`src/rtl/hdlc_pkg.sv`:
```
// Shared constants and state type for the HDLC receive path.
package hdlc_pkg;

  localparam logic [7:0]  FLAG_PATTERN = 8'h7E;
  localparam int unsigned STUFF_ONES   = 5;
  localparam int unsigned ABORT_ONES   = 7;

  typedef enum logic {
    HUNT  = 1'b0,
    FRAME = 1'b1
  } rx_state_t;

endpackage

```
`src/rtl/hdlc_rx_channel_if.sv`:
```
// Line-side inputs and Rx-buffer-side outputs of the HDLC receive channel.
interface hdlc_rx_channel_if;

  logic       Rx;
  logic       RxEN;
  logic [7:0] Rx_Data;
  logic       Rx_NewByte;
  logic       Rx_FlagDetect;
  logic       Rx_StartFCS;
  logic       Rx_ValidFrame;
  logic       Rx_EoF;
  logic       Rx_FrameError;
  logic       Rx_AbortSignal;
  logic       Rx_Overflow;
  logic [7:0] Rx_FrameSize;

  modport master (
    output Rx, RxEN,
    input  Rx_Data, Rx_NewByte, Rx_FlagDetect, Rx_StartFCS, Rx_ValidFrame,
    input  Rx_EoF, Rx_FrameError, Rx_AbortSignal, Rx_Overflow, Rx_FrameSize
  );

  modport slave (
    input  Rx, RxEN,
    output Rx_Data, Rx_NewByte, Rx_FlagDetect, Rx_StartFCS, Rx_ValidFrame,
    output Rx_EoF, Rx_FrameError, Rx_AbortSignal, Rx_Overflow, Rx_FrameSize
  );

endinterface

```
`src/rtl/hdlc_rx_destuff.sv`:
```
// Raw line tracking: flag/abort detection and zero-bit deletion.
module hdlc_rx_destuff
  import hdlc_pkg::*;
(
  input  logic Clk,
  input  logic Rst,
  input  logic rx,
  input  logic en,
  output logic bit_out,
  output logic bit_valid,
  output logic flag,
  output logic abort
);

  // Holds the previous 7 raw bits; with rx they form the 8-bit raw window.
  logic [6:0] raw;
  logic [2:0] ones;
  logic [7:0] window;

  always_comb begin
    window    = {rx, raw};
    bit_out   = rx;
    bit_valid = en && !(!rx && (ones == 3'(STUFF_ONES)));
    flag      = en && (window == FLAG_PATTERN);
    abort     = en && rx && (ones == 3'(ABORT_ONES - 1));
  end

  always_ff @(posedge Clk) begin
    if (!Rst) begin
      raw  <= '0;
      ones <= '0;
    end else if (en) begin
      raw <= window[7:1];
      if (!rx)
        ones <= '0;
      else if (ones != 3'(ABORT_ONES))
        ones <= ones + 3'd1;
    end
  end

endmodule

```
`src/rtl/hdlc_rx_channel.sv`:
```
// HDLC receive channel: flag hunt, destuffing, delay line, byte assembly and frame FSM.
module hdlc_rx_channel
  import hdlc_pkg::*;
#(
  parameter int unsigned MAX_FRAME_BYTES = 128
) (
  input logic              Clk,
  input logic              Rst,
  hdlc_rx_channel_if.slave bus
);

  logic       d_bit, d_valid, flag, abort;
  rx_state_t  state, state_next;
  logic [7:0] dl_bit, dl_vld;
  logic [6:0] byte_sr;
  logic [2:0] bit_cnt, bit_cnt_next;
  logic [7:0] byte_cnt, byte_cnt_next;
  logic       have_data;
  logic       take, byte_done, over, clear;
  logic [7:0] byte_val;
  logic       new_byte, start_fcs, eof, ferr, abort_p, ovf;
  logic [7:0] rx_data, frame_size;
  logic       new_byte_q, flag_q, start_fcs_q, eof_q, ferr_q, abort_q, ovf_q;

  hdlc_rx_destuff u_destuff (
    .Clk       (Clk),
    .Rst       (Rst),
    .rx        (bus.Rx),
    .en        (bus.RxEN),
    .bit_out   (d_bit),
    .bit_valid (d_valid),
    .flag      (flag),
    .abort     (abort)
  );

  // The delay line only moves when a destuffed bit enters, so the exiting bit
  // is consumed in the same cycle; a coinciding flag then sees the updated counts.
  always_comb begin
    take          = d_valid && dl_vld[7] && (state == FRAME);
    byte_done     = take && (bit_cnt == 3'd7);
    byte_val      = {dl_bit[7], byte_sr};
    over          = byte_done && (byte_cnt == 8'(MAX_FRAME_BYTES));
    new_byte      = byte_done && !over;
    start_fcs     = new_byte && (byte_cnt == '0);
    bit_cnt_next  = take ? bit_cnt + 3'd1 : bit_cnt;
    byte_cnt_next = new_byte ? byte_cnt + 8'd1 : byte_cnt;
  end

  always_comb begin
    state_next = state;
    clear      = 1'b0;
    eof        = 1'b0;
    ferr       = 1'b0;
    abort_p    = 1'b0;
    ovf        = 1'b0;
    case (state)
      HUNT: begin
        if (flag) begin
          state_next = FRAME;
          clear      = 1'b1;
        end
      end
      FRAME: begin
        if (over) begin
          ovf        = 1'b1;
          state_next = HUNT;
        end
        if (flag) begin
          state_next = FRAME;
          clear      = 1'b1;
          if (!over && ((byte_cnt_next != '0) || (bit_cnt_next != '0))) begin
            ferr = (bit_cnt_next != '0);
            eof  = (bit_cnt_next == '0);
          end
        end else if (abort) begin
          abort_p    = 1'b1;
          state_next = HUNT;
        end
      end
      default: state_next = HUNT;
    endcase
  end

  always_ff @(posedge Clk) begin
    if (!Rst) state <= HUNT;
    else      state <= state_next;
  end

  always_ff @(posedge Clk) begin
    if (!Rst) begin
      dl_bit      <= '0;
      dl_vld      <= '0;
      byte_sr     <= '0;
      bit_cnt     <= '0;
      byte_cnt    <= '0;
      have_data   <= 1'b0;
      rx_data     <= '0;
      frame_size  <= '0;
      new_byte_q  <= 1'b0;
      flag_q      <= 1'b0;
      start_fcs_q <= 1'b0;
      eof_q       <= 1'b0;
      ferr_q      <= 1'b0;
      abort_q     <= 1'b0;
      ovf_q       <= 1'b0;
    end else begin
      if (d_valid) begin
        dl_bit <= {dl_bit[6:0], d_bit};
        dl_vld <= {dl_vld[6:0], 1'b1};
      end
      if (flag) dl_vld <= '0;
      if (take) byte_sr <= {dl_bit[7], byte_sr[6:1]};
      if (clear) begin
        bit_cnt   <= '0;
        byte_cnt  <= '0;
        have_data <= 1'b0;
      end else begin
        bit_cnt  <= bit_cnt_next;
        byte_cnt <= byte_cnt_next;
        if (take) have_data <= 1'b1;
      end
      if (new_byte) begin
        rx_data    <= byte_val;
        frame_size <= byte_cnt + 8'd1;
      end
      new_byte_q  <= new_byte;
      flag_q      <= flag;
      start_fcs_q <= start_fcs;
      eof_q       <= eof;
      ferr_q      <= ferr;
      abort_q     <= abort_p;
      ovf_q       <= ovf;
    end
  end

  assign bus.Rx_Data        = rx_data;
  assign bus.Rx_NewByte     = new_byte_q;
  assign bus.Rx_FlagDetect  = flag_q;
  assign bus.Rx_StartFCS    = start_fcs_q;
  assign bus.Rx_ValidFrame  = (state == FRAME) && have_data;
  assign bus.Rx_EoF         = eof_q;
  assign bus.Rx_FrameError  = ferr_q;
  assign bus.Rx_AbortSignal = abort_q;
  assign bus.Rx_Overflow    = ovf_q;
  assign bus.Rx_FrameSize   = frame_size;

endmodule
```
`src/flat_wrapper.sv`:
```
// flat-port wrapper written by rule: the top's interface ports become plain ports
module hdlc_rx_channel_flat import hdlc_pkg::*;
#(
  parameter int unsigned MAX_FRAME_BYTES = 128
)
  (Clk, Rst, bus_Rx, bus_RxEN, bus_Rx_Data, bus_Rx_NewByte, bus_Rx_FlagDetect, bus_Rx_StartFCS, bus_Rx_ValidFrame, bus_Rx_EoF, bus_Rx_FrameError, bus_Rx_AbortSignal, bus_Rx_Overflow, bus_Rx_FrameSize);
  hdlc_rx_channel_if bus_i ();
  input logic Clk;
  input logic Rst;
  input wire logic [$bits(bus_i.Rx)-1:0] bus_Rx;
  input wire logic [$bits(bus_i.RxEN)-1:0] bus_RxEN;
  output wire logic [$bits(bus_i.Rx_Data)-1:0] bus_Rx_Data;
  output wire logic [$bits(bus_i.Rx_NewByte)-1:0] bus_Rx_NewByte;
  output wire logic [$bits(bus_i.Rx_FlagDetect)-1:0] bus_Rx_FlagDetect;
  output wire logic [$bits(bus_i.Rx_StartFCS)-1:0] bus_Rx_StartFCS;
  output wire logic [$bits(bus_i.Rx_ValidFrame)-1:0] bus_Rx_ValidFrame;
  output wire logic [$bits(bus_i.Rx_EoF)-1:0] bus_Rx_EoF;
  output wire logic [$bits(bus_i.Rx_FrameError)-1:0] bus_Rx_FrameError;
  output wire logic [$bits(bus_i.Rx_AbortSignal)-1:0] bus_Rx_AbortSignal;
  output wire logic [$bits(bus_i.Rx_Overflow)-1:0] bus_Rx_Overflow;
  output wire logic [$bits(bus_i.Rx_FrameSize)-1:0] bus_Rx_FrameSize;
  assign bus_i.Rx = bus_Rx;
  assign bus_i.RxEN = bus_RxEN;
  assign bus_Rx_Data = bus_i.Rx_Data;
  assign bus_Rx_NewByte = bus_i.Rx_NewByte;
  assign bus_Rx_FlagDetect = bus_i.Rx_FlagDetect;
  assign bus_Rx_StartFCS = bus_i.Rx_StartFCS;
  assign bus_Rx_ValidFrame = bus_i.Rx_ValidFrame;
  assign bus_Rx_EoF = bus_i.Rx_EoF;
  assign bus_Rx_FrameError = bus_i.Rx_FrameError;
  assign bus_Rx_AbortSignal = bus_i.Rx_AbortSignal;
  assign bus_Rx_Overflow = bus_i.Rx_Overflow;
  assign bus_Rx_FrameSize = bus_i.Rx_FrameSize;
  hdlc_rx_channel #(.MAX_FRAME_BYTES(MAX_FRAME_BYTES)) u_core (.Clk(Clk), .Rst(Rst), .bus(bus_i));
endmodule
```
`config.mk`:
```
export PLATFORM = asap7
export DESIGN_NAME = hdlc_rx_channel_flat
export DESIGN_NICKNAME = d
export VERILOG_FILES = /design/src/rtl/hdlc_pkg.sv /design/src/rtl/hdlc_rx_channel_if.sv /design/src/rtl/hdlc_rx_destuff.sv /design/src/rtl/hdlc_rx_channel.sv /design/src/flat_wrapper.sv
export SDC_FILE = /design/constraint.sdc
export NUM_CORES = 1
export LEC_CHECK = 0
export BUFFER_PORTS_ARGS = -buffer_cell BUFx2_ASAP7_75t_R
export CAP_MARGIN = 20
export CORE_ASPECT_RATIO = 0.5
export CORE_UTILIZATION = 25
export CORNER = TC
export CTS_CLUSTER_DIAMETER = 5
export DETAILED_ROUTE_END_ITERATION = 6
export PLACE_DENSITY = 0.55
export SYNTH_ARGS = -nofsm -noshare
export SYNTH_HDL_FRONTEND = slang
export SYNTH_HIERARCHICAL = 1
export SYNTH_MINIMUM_KEEP_SIZE = 0
export SYNTH_SLANG_ARGS = --single-unit
```
`constraint.sdc`:
```
# times in ps, capacitances in fF
create_clock -name Clk -period 327 [get_ports Clk]
set_input_delay 81.75 -clock Clk [delete_from_list [all_inputs] [get_ports Clk]]
set_output_delay 81.75 -clock Clk [all_outputs]
set_load 1 [all_outputs]
```
# ---- Word level (Yosys, flattened, before mapping)
# Cells that the tools add are included.
dict set report word_totals {
  register_bits 69
  input_bits 4
  output_inout_bits 24
  word_cells 68
}
dict set report op_classes {
  addsub 3
  eq_ne 7
  muxes 11
  bitwise_logic 2
  reduce_logical 27
}
# operator n
set op_table {}
lappend op_table {{$logic_and A1 B1 Y1} 13}
lappend op_table {{$eq A3 B3 Y1 const B} 3}
lappend op_table {{$mux W3} 3}
lappend op_table {{$add A8 B1 Y8 const B} 1}
lappend op_table {{$eq A8 B7 Y1 const B} 1}
lappend op_table {{$eq A8 B8 Y1 const B} 1}
lappend op_table {{$logic_not A8 Y1} 1}
lappend op_table {{$mux W8} 1}
lappend op_table {{$reduce_bool A8 Y1} 1}
lappend op_table {{$add A3 B1 Y3 const B} 2}
lappend op_table {{$mux W1} 6}
lappend op_table {{$reduce_and A2 Y1} 2}
lappend op_table {{$reduce_and A4 Y1} 1}
lappend op_table {{$reduce_or A2 Y1} 2}
lappend op_table {{$logic_not A1 Y1} 3}
lappend op_table {{$logic_not A3 Y1} 1}
lappend op_table {{$ne A3 B3 Y1 const B} 1}
lappend op_table {{$reduce_bool A3 Y1} 1}
lappend op_table {{$reduce_or A3 Y1} 1}
lappend op_table {{$ne A2 B1 Y1 const B} 1}
lappend op_table {{$not A1 Y1} 2}
lappend op_table {{$pmux W1 S2} 1}
lappend op_table {{$logic_or A1 B1 Y1} 1}

# ---- Depth between registers and ports, before layout
# Gate-level depths: netlist (run 1).
dict set report depth {
  ltp_word 15
  depth_mapped 11
  mapped_depth_nobuf 8
}

# ---- Hierarchy
# Netlist (run 1), hierarchy kept.
# module n_inst cells_per_inst area_each_um2 seq_area_each_um2
set by_module_without_submodules {}
lappend by_module_without_submodules {hdlc_rx_channel 1 280 37.062 17.204}
lappend by_module_without_submodules {hdlc_rx_destuff 1 49 6.590 2.916}

# ---- Worst setup path before layout (run 1)
# Ideal clock, no wire load.
dict set report synth_timing {
  path_type {in2reg}
  from {input port bus_RxEN}
  to {register u_core.eof_q (netlist: u_core/bus.Rx_EoF)}
  setup_ps 19.7
  arrival_ps 317.7
  required_time_ps 307.3
  slack_ps -10.4
  stages 9
  n_path_buf 3
  path_cell_list {BUFx6f > AND2x2 > BUFx2 > INVx3 > OR3x1 > BUFx6f > OR3x1 > XOR2x2 > OA31x2}
}
dict set report synth_between {
  elab_chain_len 12
  elab_cells_between_ends 16
  classes_between {2 x mux; 14 x reduce/logical}
}
# item line
set synth_lines {}
lappend synth_lines {{start: declaration} flat_wrapper.sv:11} ;# input wire logic [$bits(bus_i.RxEN)-1:0] bus_RxEN;
lappend synth_lines {{$logic_and A1 B1 Y1 (*)} hdlc_rx_destuff.sv:23} ;# bit_valid = en && !(!rx && (ones == 3'(STUFF_ONES)));
lappend synth_lines {{net u_core.d_valid} hdlc_rx_channel.sv:12} ;# logic d_bit, d_valid, flag, abort;
lappend synth_lines {{$logic_and A1 B1 Y1 (*) (2 in a row)} hdlc_rx_channel.sv:39} ;# take = d_valid && dl_vld[7] && (state == FRAME);
lappend synth_lines {{$logic_and A1 B1 Y1} hdlc_rx_channel.sv:40} ;# byte_done = take && (bit_cnt == 3'd7);
lappend synth_lines {{$logic_and A1 B1 Y1} hdlc_rx_channel.sv:42} ;# over = byte_done && (byte_cnt == 8'(MAX_FRAME_BYTES));
lappend synth_lines {{$logic_not A1 Y1} {hdlc_rx_channel.sv:43, hdlc_rx_channel.sv:71}}
lappend synth_lines {{$logic_and A1 B1 Y1} hdlc_rx_channel.sv:43} ;# new_byte = byte_done && !over;
lappend synth_lines {{$mux W8} hdlc_rx_channel.sv:46} ;# byte_cnt_next = new_byte ? byte_cnt + 8'd1 : byte_cnt;
lappend synth_lines {{$reduce_bool A8 Y1} hdlc_rx_channel.sv:71} ;# if (!over && ((byte_cnt_next != '0) || (bit_cnt_next != '0))) begin
lappend synth_lines {{$logic_or A1 B1 Y1} hdlc_rx_channel.sv:71}
lappend synth_lines {{$logic_and A1 B1 Y1} hdlc_rx_channel.sv:71}
lappend synth_lines {{$reduce_and A4 Y1 (no line)} --}
lappend synth_lines {{end signal: assignment} hdlc_rx_channel.sv:129} ;# eof_q <= eof;
lappend synth_lines {{end: declaration} hdlc_rx_channel.sv:23} ;# logic new_byte_q, flag_q, start_fcs_q, eof_q, ferr_q, abort_q, ovf_q;
# Mark *: on every way through the listed nets, which the timed path passes. The rest lies on a longest branch.
# A chain may end at the register's enable or synchronous reset.

# ---- Final worst setup path (run 1)
dict set report layout_timing {
  from {register u_core.u_destuff.ones[1]}
  to {register u_core.rx_data[4] (netlist: u_core/bus.Rx_Data[4])}
}
dict set report layout_between {
  elab_chain_len 10
}
# item line
set layout_lines {}
lappend layout_lines {{start: declaration} hdlc_rx_destuff.sv:17} ;# logic [2:0] ones;
lappend layout_lines {{start signal: assignment} hdlc_rx_destuff.sv:37} ;# ones <= ones + 3'd1;
lappend layout_lines {{$eq A3 B3 Y1 (*)} hdlc_rx_destuff.sv:23}
lappend layout_lines {{$logic_and A1 B1 Y1 (*)} hdlc_rx_destuff.sv:23}
lappend layout_lines {{$logic_not A1 Y1 (*)} hdlc_rx_destuff.sv:23}
lappend layout_lines {{$logic_and A1 B1 Y1 (*)} hdlc_rx_destuff.sv:23}
lappend layout_lines {{net u_core.d_valid} hdlc_rx_channel.sv:12}
lappend layout_lines {{$logic_and A1 B1 Y1 (*) (2 in a row)} hdlc_rx_channel.sv:39}
lappend layout_lines {{$logic_and A1 B1 Y1 (*)} hdlc_rx_channel.sv:40}
lappend layout_lines {{$logic_and A1 B1 Y1} hdlc_rx_channel.sv:42}
lappend layout_lines {{$logic_not A1 Y1} hdlc_rx_channel.sv:43}
lappend layout_lines {{$logic_and A1 B1 Y1 (*)} hdlc_rx_channel.sv:43}
lappend layout_lines {{end signal: assignment} hdlc_rx_channel.sv:123} ;# rx_data <= byte_val;
lappend layout_lines {{end: declaration} hdlc_rx_channel.sv:22} ;# logic [7:0] rx_data, frame_size;
# Marks and branches as above.

==> results of run 1 <==
worst min-delay path, cell delays in order (launching register included):
cell,delay (ps)
DFFHQNx1,49
INVx1,9
OA21x2,23
cell type report:
cell class	instances	share of cell area, %
flip-flops and latches	69	40.2
clock buffers	16	3.29
well taps	68	3.96
inverters	53	4.81
repair buffers	58	9.71
multi-input cells	183	38.0
power by group:
part | leakage, nW | internal [mW] | switching (mW) | total [mW]
clock | 1.93 | 0.0851 | 0.0836 | 0.169
sequential | 15.3 | 0.255 | 0.00353 | 0.258
combinational | 32.9 | 0.0117 | 0.0134 | 0.0251
registers in the layout, indices dropped and copies added (netlist names), 3 cells and up:
signal / flops
u_core/bit_cnt: 3
u_core/byte_sr: 7
u_core/u_destuff/raw: 7
u_core/bus.Rx_Data: 8
u_core/byte_cnt: 8
u_core/bus.Rx_FrameSize: 8
u_core/u_destuff/ones: 3
u_core/dl_bit: 8
u_core/dl_vld: 8
metrics by stage:
| step | TNS, ps | total power, mW |
|---|---|---|
| 6_report | 0 | 0.452 |
| 5_1_grt | 0 | 0.465 |
| 4_1_cts | 0 | 0.455 |
| 3_5_place_dp | -6.43 | 0.294 |
| 3_3_place_gp | -1.35 | 0.294 |
| 2_1_floorplan | 0 | 0.290 |
kinds of logic after synthesis:
family	count (synthesis)
simple gates	106
compound gates	71
buf+inv	77
xor+xnor	6
flops	69
per-layer routing:
| layer | part of all wire [%] | vias to the layer above |
|---|---|---|
| M1 | - | 1197 |
| M2 | 44 | 1530 |
| M3 | 46 | 98 |
| M4 | 6.2 | 32 |
| M5 | 3.4 | 0 |
| M6 | 0 | 0 |
| M7 | 0 | - |
synth_stat cells, drive strengths merged:
| cell | number |
|---|---|
| AND2 | 10 |
| AND3 | 13 |
| AND4 | 7 |
| AND5 | 1 |
| AO21 | 4 |
| AO22 | 2 |
| AOI21 | 1 |
| BUF | 24 |
| DFFHQN | 69 |
| INV | 53 |
| NAND2 | 30 |
| NOR2 | 4 |
| NOR3 | 2 |
| OA21 | 6 |
| OA211 | 47 |
| OA31 | 1 |
| OAI21 | 10 |
| OR2 | 5 |
| OR3 | 28 |
| OR4 | 5 |
| OR5 | 1 |
| XNOR2 | 2 |
| XOR2 | 4 |
cell usage in the layout, fill, tap and decap left out, types with 2 or more instances in the layout:
cell / count
DFFHQNx1: 69
INVx1: 51
OA211x2: 47
BUFx2: 31
NAND2x1: 30
OR3x1: 28
BUFx3: 28
AND3x1: 13
AND2x2: 10
OAI21x1: 10
BUFx4: 9
OA21x2: 6
AND4x1: 5
OR4x1: 5
OR2x2: 4
XOR2x2: 4
AO21x1: 4
NOR2x1: 3
BUFx6f: 3
BUFx4f: 2
XNOR2x2: 2
NOR3x1: 2
AND4x2: 2
worst paths after layout:
kind                                              to  slack [ps]  depth (start not counted)
setup / recovery  u_core/bus.Rx_Data[4]$_SDFFE_PN0P_          23                          9
hold / removal         u_core/dl_vld[0]$_SDFFE_PP0P_          67                          2
setup reg to reg  u_core/bus.Rx_Data[4]$_SDFFE_PN0P_          23                          9
hold reg to reg        u_core/dl_vld[0]$_SDFFE_PP0P_          67                          2
==> results.yml, run 1 <==
floorplan:
  die-area_um2: 235
  rows: 34
  coreArea_um2: 171
  io_pins: 28
  fp.dieW_um: 20.7
  die_h_um: 11.3
  start_util_pct: 25.5
setup_path:
  worstPathArrival_ps: 362
  worst-path-max-fanout: 9
  critPathSlowestCell: "DFFHQNx1"
  path_cells: "INVx1 -> OR4x1 -> AND2x2 -> INVx3 -> OR3x1 -> BUFx3 -> BUFx3 -> OR3x1 -> OA211x2"
  setup.worst_path.end_class: "flop"
  crit_family: "simple AND/OR/NAND/NOR gates"
  slowest_delay_ps: 55
  worstSetupStartpoint: "u_core/u_destuff/ones[1]$_SDFFE_PN0P_"
  critPathRequiredTime_ps: 385
  startpoint_type: "flop"
  worstReg2RegStart: "u_core/u_destuff/ones[1]$_SDFFE_PN0P_"
  path_class: "flop to flop"
  crit_buf_inv: 4
sta:
  maxSlewHeadroom_pct: 70.3
  timing.final.ws_setup_ps: 22.8
  hold_viol_final: 0
  fmax_mhz: 3290
  slew_violations: 0
  worstMarginPinSlew_ps: 94.9
  timing.hold.ws_ps: 66.7
  fin_skew_ps: 3.38
  finalSetupViolCount: 0
  period_needed_ps: 304
  rsz0062_at_grt: "no"
  period_share_pct: 93.0
synth:
  synthAdderAreaFrac_pct: 0
  synthCells: 329
  synth_area_leaders: "DFFHQNx1 46%, OA211x2 13%, NAND2x1 6.0%"
  syn-cell-area_um2: 43.7
  synth_area_per_cell_um2: 0.133
  syn-num-nets: 333
  synth_comb_area_leader: "simple AND/OR/NAND/NOR gates"
  synth_compound_area_share_pct: 18.8
  yosysWarningCount: 34
  synth_xor_area_share_pct: 2.20
  yosys.area.top_type_share_pct: 46.1
  synth_cell_type_count: 31
  seq_area_frac_synth_pct: 46.1
  synth-seq-cells: 69
  yosys.area_share.simple_pct: 22.5
  synth_top_area_cell: "DFFHQNx1"
global_routing:
  grt_use_m4_pct: 1.59
  grt.m2_usage_pct: 9.04
  gr-usage-m3_pct: 7.65
  track_usage_pct: 4.06
  grt_pass1_wl_um: 1210
  grt.busiest_layer: "M2"
  grt_max_degree: 30
  grt_pass1_vias: 2649
  grt_overflow: 0
finish:
  regArea_um2: 20.1
  finalCoreUtilization_pct: 29.2
  fin_area_um2: 50.0
  final_nets: 378
  drive_above_1_share_pct: 40.9
  multi_input_area_um2: 19.0
  fin_cells: 447
  diodes: 0
  area_growth_pct: 14.6
  num-fill-cells: 754
cts:
  h-tree-depth: 3
  numCtsBuffers: 9
  cts_resized: 0
  cts_hold_buf: 0
  cts_root_buf: "BUFx4"
  worstSkewPairLatency_ps: 62
  cts_num_sinks: 69
  cts_max_path_buffers: 2
  clk_pin_slew_worst_paths_ps: 21
  cts_tree: "built"
  cts_setup_buffers: 0
place:
  dp.cells: 431
  pre_cts_ws_ps: -1.94
  dpl_cell_area_um2: 48.4
  port_buffers: 27
  gp_congestion: 0.539
  hpwlAfterDp_um: 528
drt:
  wl_m4_um: 46
  m2_length_um: 330
  drtIter0Drc: 108
  vias: 2857
  avgViaCountPerCell: 6.39
  dr_wl_m3_um: 340
  wl_per_cell_um: 1.66
  dr.pass1.iters: 4
  ant_nets: 0
  wl_um: 743
  drc_errors: 0
pwr:
  leakagePower_nw: 50.1
  irDropWorstVdd_mv: 2.17
  p_per_area_nw_per_um2: 9040
min_path:
  hp-start: "u_core/dl_vld[0]$_SDFFE_PP0P_"
  holdCritPathClass: "flop to flop"
status:
  status: "complete, no violations"
job:
  maxCapViolations: 0
Power figures use the tool's default switching activity.
==> inputs of run 2 (changes only) <==
Settings changed: CELL_PAD_IN_SITES_DETAIL_PLACEMENT set to 1, CELL_PAD_IN_SITES_GLOBAL_PLACEMENT set to 1, PLACE_DENSITY 0.55 to 0.62.
==> results.yml, run 2 (synthesis results as in run 1) <==
status:
  status: "complete, no violations"
floorplan:
  io_pins: 28
  die-area_um2: 235
  die_h_um: 11.3
  rows: 34
  fp.dieW_um: 20.7
  start_util_pct: 25.5
  coreArea_um2: 171
drt:
  m2_length_um: 395
  wl_per_cell_um: 1.76
  dr.pass1.iters: 4
  dr_wl_m3_um: 331
  avgViaCountPerCell: 6.35
  wl_m4_um: 31
  ant_nets: 0
  drtIter0Drc: 79
  drc_errors: 0
  vias: 2808
  wl_um: 777
global_routing:
  grt_max_degree: 32
  grt_pass1_wl_um: 1270
  grt_pass1_vias: 2733
  grt_overflow: 0
  track_usage_pct: 4.18
place:
  hpwlAfterDp_um: 557
  gp_congestion: 0.530
  port_buffers: 27
finish:
  area_growth_pct: 14.4
  diodes: 0
  drive_above_1_share_pct: 40.1
  num-fill-cells: 891
  final_nets: 374
  finalCoreUtilization_pct: 29.2
  layout_common_cells: "69 x DFFHQNx1, 51 x INVx1, 47 x OA211x2"
  final_common_cell: "DFFHQNx1"
setup_path:
  worst-r2r-setup-slack_ps: 10
  worstPathArrival_ps: 375
  worst-path-max-fanout: 17
  worstSetupStartpoint: "u_core/u_destuff/ones[1]$_SDFFE_PN0P_"
  path_class: "flop to flop"
  crit_end: "u_core/bus.Rx_EoF$_SDFF_PN0_"
  r2r_end: "u_core/bus.Rx_EoF$_SDFF_PN0_"
  r2r_cells: 9
  setup.worst_path.end_class: "flop"
  startpoint_type: "flop"
  critPathRequiredTime_ps: 385
  worstReg2RegStart: "u_core/u_destuff/ones[1]$_SDFFE_PN0P_"
job:
  maxCapViolations: 0
pwr:
  leakagePower_nw: 49.7
  irDropWorstVdd_mv: 2.35
  p_per_area_nw_per_um2: 9590
sta:
  period_needed_ps: 317
  slew_violations: 0
  fin_tns_setup_ps: 0
  hold_viol_final: 0
  maxSlewHeadroom_pct: 77.4
  fmax_mhz: 3150
  fin_skew_ps: 4.44
  finalSetupViolCount: 0
  worstMarginPinSlew_ps: 72.5
  period_share_pct: 97.0
  rsz0062_at_grt: "no"
cts:
  h-tree-depth: 3
  cts_root_buf: "BUFx4"
  cts_resized: 0
  cts_num_sinks: 69
  cts_max_path_buffers: 2
  clk_pin_slew_worst_paths_ps: 23
  cts_setup_buffers: 0
  worstSkewPairLatency_ps: 62
  numCtsBuffers: 9
  cts_tree: "built"
  cts_hold_buf: 0
min_path:
  holdCritPathClass: "input pin to flop"
==> run 2: cell types whose count changed in the layout (fill, tap and decap cells not counted) <==
cell / previous run / this run
BUFx2: 31 / 28
BUFx24: 0 / 1
BUFx3: 28 / 25
BUFx6f: 3 / 2
INVx5: 1 / 2
==> run 2: how the worst min path moves through the flow <==
stage	from	depth (start not counted)	endpoint
2_1_floorplan	u_core/dl_vld[0]$_SDFFE_PP0P_	2	u_core/dl_vld[0]$_SDFFE_PP0P_
3_3_place_gp	u_core/dl_vld[0]$_SDFFE_PP0P_	2	u_core/dl_vld[0]$_SDFFE_PP0P_
3_5_place_dp	u_core/dl_vld[0]$_SDFFE_PP0P_	2	u_core/dl_vld[0]$_SDFFE_PP0P_
4_1_cts	Rst	2	u_core/bus.Rx_Overflow$_SDFF_PN0_
5_1_grt	Rst	2	u_core/bus.Rx_Overflow$_SDFF_PN0_
6_report	Rst	2	u_core/bus.Rx_Overflow$_SDFF_PN0_
==> run 2: per-stage QoR <==
stage               total power [mW]  cell area (um2)  cells  hold slack (ps)  setup WS, ps
floorplan                      0.290             43.7    329             65.3          3.21
global placement               0.293             48.0    427             67.5         -2.32
detailed placement             0.294             48.0    427             67.5         -4.77
CTS                            0.483             49.9    442             61.6          11.8
global route                   0.492             49.9    442             61.6          3.07
finish                         0.479             49.9    442             62.2          9.93
==> run 2: where the power goes <==
group	internal (mW)	switching (mW)
clock network	0.108	0.0874
logic	0.0115	0.0134
registers	0.254	0.00365
total	0.374	0.105
==> run 2: layout make-up <==
class	count	area [um2]	area share (%)
sequential	69	20.1	40.3
multi-input combinational	183	19.0	38.1
timing repair buffer	54	4.45	8.91
inverter	53	2.41	4.82
tap	68	1.98	3.97
clock buffer	14	1.87	3.74
clock inverter	1	0.102	0.204
==> run 2: layer usage <==
metal / GRT usage, % / vias to the layer above / share of wire (%)
M1: - / 1188 / -
M2: 10.1 / 1524 / 51
M3: 7.54 / 68 / 43
M4: 1.42 / 28 / 4.0
M5: 1.34 / 0 / 2.4
M6: 0 / 0 / 0
M7: 0 / - / 0
==> run 2: worst max-delay path, stage by stage (launching register included) <==
cell and delay, ps:
DFFHQNx1 62, INVx1 22, OR4x1 20, AND2x2 25
INVx3 8, OR3x1 44, BUFx6f 35, OR4x1 42
AO22x2 29, OA31x2 23
==> inputs of run 3 (changes only) <==
Settings changed: CORE_UTILIZATION 25 to 43, PLACE_DENSITY 0.62 to 0.88.
==> results.yml, run 3 (synthesis results as in run 1) <==
status:
  status: "complete, no violations"
drt:
  drtIter0Drc: 117
  ant_nets: 0
  dr.pass1.iters: 4
  m2_length_um: 308
  wl_um: 800
  wl_m4_um: 55
  vias: 2943
  dr_wl_m3_um: 418
  drc_errors: 0
  avgViaCountPerCell: 6.91
  wl_per_cell_um: 1.88
pwr:
  p_per_area_nw_per_um2: 9430
  finalPower_uw: 463
  leakagePower_nw: 49.1
  irDropWorstVdd_mv: 2.48
  combPwrFrac_pct: 5.4
  power.switching_uw: 106
  internal_power_uw: 357
  clkPwrFrac_pct: 38.9
  pwr-share-seq_pct: 55.7
  switching_share_pct: 22.9
global_routing:
  grt_pass1_vias: 2873
  grt.busiest_layer: "M3"
  grt_overflow: 0
  track_usage_pct: 6.84
  grt_use_m4_pct: 2.89
  grt_max_degree: 34
  grt_pass1_wl_um: 1320
  grt.m2_usage_pct: 14.2
  gr-usage-m3_pct: 14.2
cts:
  cts_tree: "built"
  clk_pin_slew_worst_paths_ps: 21
  cts_root_buf: "BUFx4"
  worstSkewPairLatency_ps: 62
  cts_num_sinks: 69
  cts_hold_buf: 0
  cts_max_path_buffers: 2
  numCtsBuffers: 9
  h-tree-depth: 3
sta:
  worstMarginPinSlew_ps: 91.2
  maxSlewHeadroom_pct: 71.5
  slew_violations: 0
  period_needed_ps: 310
  finalSetupViolCount: 0
  fin_skew_ps: 3.98
  rsz0062_at_grt: "no"
  period_share_pct: 94.9
  hold_viol_final: 0
  fmax_mhz: 3220
job:
  maxCapViolations: 0
place:
  port_buffers: 27
  gp_congestion: 0.552
  hpwlAfterDp_um: 588
floorplan:
  io_pins: 28
  fp.dieW_um: 16.2
  rows: 26
  start_util_pct: 43.8
  die_h_um: 9.13
  coreArea_um2: 99.7
  die-area_um2: 148
min_path:
  holdCritPathClass: "input pin to flop"
finish:
  num-fill-cells: 657
  layout_common_cells: "69 x DFFHQNx1, 51 x INVx1, 47 x OA211x2"
  finalCoreUtilization_pct: 49.3
  diodes: 0
  final_nets: 373
  final_common_cell: "DFFHQNx1"
  area_growth_pct: 12.6
  drive_above_1_share_pct: 40.4
setup_path:
  critPathRequiredTime_ps: 386
  worst-path-max-fanout: 7
  startpoint_type: "flop"
  path_class: "flop to flop"
  setup.worst_path.end_class: "flop"
  worstPathArrival_ps: 369
==> run 3: cell types whose count changed in the layout (fill, tap and decap cells not counted) <==
cell and change:
BUFx10 +1, BUFx24 -1, BUFx6f -1, INVx3 +2, INVx5 -1, OR3x1 -1, OR3x2 +1
==> run 3: worst max-delay path: stages (launching register included) <==
cell and delay (ps):
DFFHQNx1 63, INVx1 22, OR4x1 20, AND2x2 24
INVx3 8, OR3x2 47, BUFx6f 29, OR4x1 40
AO22x2 29, OA31x2 23
==> run 3: final cells by class <==
cell class / instances / area [um2] / area share [%]
well taps: 52 / 1.52 / 3.09
multi-input cells: 183 / 19.0 / 38.7
inverters: 53 / 2.41 / 4.89
clock inverters: 2 / 0.146 / 0.297
flip-flops and latches: 69 / 20.1 / 40.9
repair buffers: 53 / 4.30 / 8.75
clock buffers: 14 / 1.63 / 3.32
==> run 3: timing repair <==
action,4_1_cts,5_1_grt
endpoints found under the setup margin,0,1
endpoints found under the hold margin,0,0
resized for setup,0,1
setup buffers,0,0
==> run 3: stage by stage <==
step / cell area [um2] / setup slack [ps] / setup TNS [ps] / std cells / hold WS [ps]
6_report: 49.1 / 16.7 / 0 / 426 / 56.7
5_1_grt: 49.1 / 6.32 / 0 / 426 / 52.5
4_1_cts: 49.1 / 6.58 / 0 / 426 / 55.9
3_5_place_dp: 47.4 / -13.2 / -89.0 / 410 / 68.0
3_3_place_gp: 47.4 / -4.93 / -6.01 / 410 / 66.6
2_1_floorplan: 43.7 / 3.21 / 0 / 329 / 65.3
==> run 3: path summary, 6_finish.rpt <==
path	startpoint	to	slack, ps	depth (start not counted)
max	u_core/u_destuff/ones[1]$_SDFFE_PN0P_	u_core/bus.Rx_EoF$_SDFF_PN0_	17	9
min reg2reg	u_core/dl_vld[0]$_SDFFE_PP0P_	u_core/dl_vld[0]$_SDFFE_PP0P_	67	2
max reg2reg	u_core/u_destuff/ones[1]$_SDFFE_PN0P_	u_core/bus.Rx_EoF$_SDFF_PN0_	17	9
min	bus_Rx	u_core/dl_bit[0]$_SDFFE_PN0P_	57	2
==> run 3: power by group through the flow <==
stage               clock, mW  combinational (mW)  sequential, mW
floorplan                   0              0.0213           0.268
global placement            0              0.0239           0.268
detailed placement          0              0.0249           0.269
CTS                     0.181              0.0251           0.258
global route            0.189              0.0263           0.258
finish                  0.180              0.0249           0.258
==> run 3: layer usage <==
metal,share of wire [%],vias up
M4,6.9,24
M5,2.1,0
M7,0,-
M6,0,0
M1,-,1187
M2,39,1629
M3,52,103
